==> config.mk <==
export PLATFORM = asap7
export DESIGN_NAME = tdm_demux1_16
export DESIGN_NICKNAME = d
export VERILOG_FILES = /design/src/rtl/tdm_demux_pkg.sv /design/src/rtl/dec4_16.sv /design/src/rtl/tdm_demux1_16.sv
export SDC_FILE = /design/constraint.sdc
export NUM_CORES = 1
export LEC_CHECK = 0
export ABC_AREA = 1
export BUFFER_PORTS_ARGS = -buffer_cell BUFx2_ASAP7_75t_R
export CAP_MARGIN = 20
export CELL_PAD_IN_SITES_DETAIL_PLACEMENT = 0
export CELL_PAD_IN_SITES_GLOBAL_PLACEMENT = 1
export CORE_MARGIN = 1
export CORE_UTILIZATION = 43
export CORNER = WC
export CTS_CLUSTER_DIAMETER = 30
export DETAILED_ROUTE_END_ITERATION = 12
export GPL_ROUTABILITY_DRIVEN = 0
export PLACE_DENSITY = 0.8
export SLEW_MARGIN = 0
export SYNTH_ARGS = -nofsm -noshare
export SYNTH_HDL_FRONTEND = slang
export SYNTH_SLANG_ARGS = --single-unit
==> constraint.sdc <==
# times in ps, capacitances in fF
create_clock -name clk -period 330 [get_ports clk]
set_input_delay 49.5 -clock clk [delete_from_list [all_inputs] [get_ports clk]]
set_output_delay 49.5 -clock clk [all_outputs]
set_load 10 [all_outputs]
==> src/rtl/tdm_demux_pkg.sv <==
// tdm_demux_pkg: shared constants and FSM state type for the 1-to-16 TDM demultiplexer.
package tdm_demux_pkg;
    localparam int NUM_CH = 16;
    localparam int CH_W = 4;
    typedef enum logic {IDLE, FILL} state_t;
endpackage

==> src/rtl/dec4_16.sv <==
// dec4_16: combinational 4-to-16 one-hot decoder with enable, used as shadow-store write strobes.
module dec4_16
    import tdm_demux_pkg::*;
(
    input  logic [CH_W-1:0]   sel,
    input  logic              en,
    output logic [NUM_CH-1:0] oh
);
    always_comb begin
        for (int k = 0; k < NUM_CH; k++) oh[k] = en && (sel == CH_W'(k));
    end
endmodule

==> src/rtl/tdm_demux1_16.sv <==
// tdm_demux1_16: framed serial-to-parallel 1:16 word demux with double-buffered outputs.
module tdm_demux1_16
    import tdm_demux_pkg::*;
#(
    parameter int N = 3
) (
    input  logic         clk,
    input  logic         rst,
    input  logic [N-1:0] din,
    input  logic         din_valid,
    input  logic         sof,
    output logic [N-1:0] o1,
    output logic [N-1:0] o2,
    output logic [N-1:0] o3,
    output logic [N-1:0] o4,
    output logic [N-1:0] o5,
    output logic [N-1:0] o6,
    output logic [N-1:0] o7,
    output logic [N-1:0] o8,
    output logic [N-1:0] o9,
    output logic [N-1:0] o10,
    output logic [N-1:0] o11,
    output logic [N-1:0] o12,
    output logic [N-1:0] o13,
    output logic [N-1:0] o14,
    output logic [N-1:0] o15,
    output logic [N-1:0] o16,
    output logic         frame_valid,
    output logic         sync_err,
    output logic         busy,
    output logic [3:0]   ch_sel
);
    state_t            state_q, state_d;
    logic [CH_W-1:0]   chan_q, chan_d, wr_sel;
    logic              fv_q, fv_d, se_q, se_d;
    logic [N-1:0]      sh_q [NUM_CH-1];
    logic [N-1:0]      sh_d [NUM_CH-1];
    logic [N-1:0]      o_q [NUM_CH];
    logic [N-1:0]      o_d [NUM_CH];
    logic [NUM_CH-1:0] we;

    // A sof word always lands in slot 0; strobe 15 doubles as the completion strobe.
    assign wr_sel = sof ? '0 : chan_q;

    dec4_16 u_dec (
        .sel(wr_sel),
        .en (din_valid && (sof || state_q == FILL)),
        .oh (we)
    );

    always_comb begin
        state_d = state_q;
        chan_d  = chan_q;
        fv_d    = 1'b0;
        se_d    = 1'b0;
        sh_d    = sh_q;
        o_d     = o_q;
        for (int k = 0; k < NUM_CH - 1; k++) if (we[k]) sh_d[k] = din;
        if (we[NUM_CH-1]) begin
            for (int k = 0; k < NUM_CH - 1; k++) o_d[k] = sh_q[k];
            o_d[NUM_CH-1] = din;
        end
        if (din_valid) begin
            if (sof) begin
                se_d    = (state_q == FILL);
                state_d = FILL;
                chan_d  = CH_W'(1);
            end else if (state_q == IDLE) begin
                se_d = 1'b1;
            end else if (chan_q == CH_W'(NUM_CH - 1)) begin
                fv_d    = 1'b1;
                chan_d  = '0;
                state_d = IDLE;
            end else begin
                chan_d = chan_q + CH_W'(1);
            end
        end
    end

    always_ff @(posedge clk or posedge rst) begin
        if (rst) begin
            state_q <= IDLE;
            chan_q  <= '0;
            fv_q    <= 1'b0;
            se_q    <= 1'b0;
            for (int k = 0; k < NUM_CH; k++) o_q[k] <= '0;
        end else begin
            state_q <= state_d;
            chan_q  <= chan_d;
            fv_q    <= fv_d;
            se_q    <= se_d;
            o_q     <= o_d;
        end
    end

    // Shadow contents are never exposed before being rewritten, so no reset.
    always_ff @(posedge clk) sh_q <= sh_d;

    assign o1  = o_q[0];
    assign o2  = o_q[1];
    assign o3  = o_q[2];
    assign o4  = o_q[3];
    assign o5  = o_q[4];
    assign o6  = o_q[5];
    assign o7  = o_q[6];
    assign o8  = o_q[7];
    assign o9  = o_q[8];
    assign o10 = o_q[9];
    assign o11 = o_q[10];
    assign o12 = o_q[11];
    assign o13 = o_q[12];
    assign o14 = o_q[13];
    assign o15 = o_q[14];
    assign o16 = o_q[15];
    assign frame_valid = fv_q;
    assign sync_err    = se_q;
    assign busy        = (state_q == FILL);
    assign ch_sel      = chan_q;
endmodule

==> results.txt <==
----------------------------------------------------
[Synth]
  Portion of synthesized cell area occupied by the leading cell type ... 27.8%
  Seq/Total Area, Yosys ... 45.4%
  Yosys synthesis warning count ... 1
  Cell type contributing the most total cell area after synthesis ... DFFASRHQNx1
  Count of cell types in the netlist ... 29
  Synthesized cell area ... 74.9 sq um
  Post-synthesis cell count ... 509
  Total of flip-flops plus latches after synthesis ... 100
  Mean area per synthesized cell ... 0.147 sq um
  Main area contributors after synthesis ... DFFASRHQNx1, OAI21x1, DFFHQNx1

[Routing]
  Via count ... 4901
  Detail-routed via count per cell ... 6.17
  Residual DRC count ... 0
  DRT iter0 DRCs ... 80
  Antenna-violating nets left ... 0
  Drt wl/cell ... 1.90 um
  Total Wirelength ... 1510 um
  Total iterations of the first detailed-routing run ... 2

[Timing]
  Hold Fails Final Rpt ... 0
  Time the final worst path needs with I/O delays and setup ... 360 ps
  Setup TNS ... -1843 ps
  Fraction of the cycle the final worst path needs ... 109%
  Final worst setup slack ... -29.8 ps
  Slew Limit Headroom ... 41.4%
  Highest Clock Rate ... 2780 MHz
  Slew at the pin with the worst max-slew slack ... 188 ps
  Unrepaired setup endpoints after global routing ... yes
  Slew Viols, Final ... 0
  Total of endpoints with negative setup slack in the final report ... 101
  Setup clock skew after layout ... 7.13 ps

[GRT]
  Overflow after GRT ... 0
  Pin count of the biggest net entering global routing ... 27
  Via count of the first global-routing pass ... 4705
  Global-route wire length before repair ... 2370 um
  Overall Global Routing Usage ... 8.12%

[Critical path]
  Endpoint type of the worst setup path ... register
  Critical Path RT ... 394 ps
  Data arrival, critical path ... 424 ps
  Critical path class ... reg2reg
  Startpoint type of the worst setup path ... register
  Minimum setup slack among reg-to-reg paths ... -30 ps
  Critical path peak fanout ... 7

[Status]
  Status ... finished with violations
  Failing checks ... negative setup slack

[Layout]
  Share of layout cells above drive strength 1 ... 32.5%
  Most used cells in the layout excluding fill and tap cells ... OAI21x1, INVx1, BUFx6f
  Largest register by flop count ... sh_q
  Filler Cells Inserted ... 832
  N_diodes ... 0
  Synth-to-Final Area Change ... 34.0%
  Largest register FFs ... 45
  Total number of nets in the final design ... 700
  Most common library cell in the layout ignoring fill and taps ... OAI21x1

[Flow run]
  Total of max-cap violations ... 0

[Clock tree]
  CTS HTree Levels ... 3
  CTS tree ... done
  Maximum number of buffers from clock root to sink ... 2
  Clock transition time at the flip-flop clock pins of the worst setup and hold paths ... 44 ps
  Total CTS buffers ... 9
  Clock sink count ... 100
  Root cell of the clock tree ... BUFx4
  Worst-skew pair later-pin latency ... 97 ps

[Die]
  Area of the die ... 231 sq um
  Width of the die ... 15.2 um
  Placement Rows ... 48
  Core Footprint ... 170 sq um
  Initial standard-cell utilization of the core ... 44.0%
  Die height ... 15.2 um
  Ports ... 62

[Placement]
  Port Buffers ... 61
  HPWL after detailed placement ... 1030 um

[Hold path]
  Type of the tightest min-delay check ... in2reg

[Pwr]
  Worst vdd ir ... 0.00297 V
  Leakage component of the power ... 1420 nW
  Overall power consumption ... 0.621 mW
  Cell area power density ... 6190 nW/um^2

----------------------------------------------------
-- synth_stat cells --
| cell type | count |
|---|---|
| OAI21x1 | 164 |
| INVx1 | 104 |
| DFFASRHQNx1 | 55 |
| DFFHQNx1 | 45 |
| NAND2x1 | 35 |
| NAND3x1 | 27 |
| BUFx6f | 11 |
| BUFx12f | 8 |
| BUFx2 | 8 |
| BUFx3 | 7 |
| NOR2x1 | 7 |
| INVx2 | 6 |
| AND2x2 | 3 |
| AOI21x1 | 3 |
| BUFx4f | 3 |
| NAND2x2 | 3 |
| NOR3x1 | 3 |
| AO21x1 | 2 |
| INVx3 | 2 |
| NOR2x2 | 2 |
| OAI22x1 | 2 |
| OR3x1 | 2 |
| AND3x1 | 1 |
| AO22x1 | 1 |
| NAND3x2 | 1 |
| NOR3x2 | 1 |
| OA21x2 | 1 |
| OR2x2 | 1 |
| TIEHIx1 | 1 |
-- what timing repair did --
| item | CTS | global route |
|---|---|---|
| cloned | 5 | 5 |
| hold buffers | 2 | 0 |
| setup buffers | 20 | 14 |
| endpoints found under the setup margin | 144 | 148 |
| pin swaps | 10 | 12 |
| resized for setup | 127 | 126 |
| hold endpoints to repair | 17 | 0 |
-- routing by layer --
metal | GRT usage, % | routed length, um | up-vias
M7 | 0 | 0 | -
M6 | 0 | 0 | 0
M1 | - | - | 1881
M4 | 1.99 | 95 | 38
M2 | 18.7 | 599 | 2805
M3 | 16.6 | 779 | 177
M5 | 2.25 | 35 | 0
-- critical path: stages, from the launching register on --
cell and delay, ps:
DFFASRHQNx1 109, BUFx3 46, NOR3x2 27, BUFx6f 32
NAND3x2 21, BUFx6f 38, BUFx12f 30, OAI21x1 18
-- worst paths after layout --
| kind | from | end | depth (start not counted) |
|---|---|---|---|
| max in group asynchronous | rst | o1[2] | 5 |
| worst min register to register | sh_q[11] | o12[2] | 1 |
| min in group asynchronous | rst | o15[0] | 4 |
| worst max register to register | ch_sel[1] | o16[2] | 7 |
| worst max-delay path | ch_sel[1] | o16[2] | 7 |
| worst min-delay path | din_valid | sync_err | 3 |
-- per-stage QoR --
step	cells	hold slack [ps]	util (%)	setup WS [ps]	instance area [sq um]
after floorplan	563	52.2	-	-40.6	77.8
after global placement	735	73.3	50.2	-13.3	85.4
final	794	7.63	59.0	-29.8	100
after CTS	777	4.40	55.2	-25.7	93.9
after detailed placement	735	74.1	50.2	-18.9	85.4
after global routing	794	1.07	59.0	-36.7	100
-- power breakdown --
group	internal [mW]	total, mW	switching [mW]
sequential	0.268	0.293	0.0246
clock	0.0701	0.162	0.0919
combinational	0.0653	0.166	0.0996
total	0.404	0.621	0.216
-- cells by family after synthesis --
kind of cell / share of synthesized area [%]
AND/OR/NAND/NOR: 13.9
other: 0.0584
AO/OA/AOI/OAI: 26.9
buffers and inverters: 13.7
flip-flops: 45.4
-- cell type report --
cell class	count	area (sq um)	share of cell area, %
clock buffers	14	1.59	1.58
clock inverters	2	0.190	0.189
inverters	112	5.48	5.46
multi-input cells	259	33.8	33.7
flip-flops and latches	100	34.0	33.8
well taps	96	2.80	2.79
tie cells	55	2.41	2.40
repair buffers	156	20.1	20.0
Note: power is estimated with default switching activity, not from simulation.
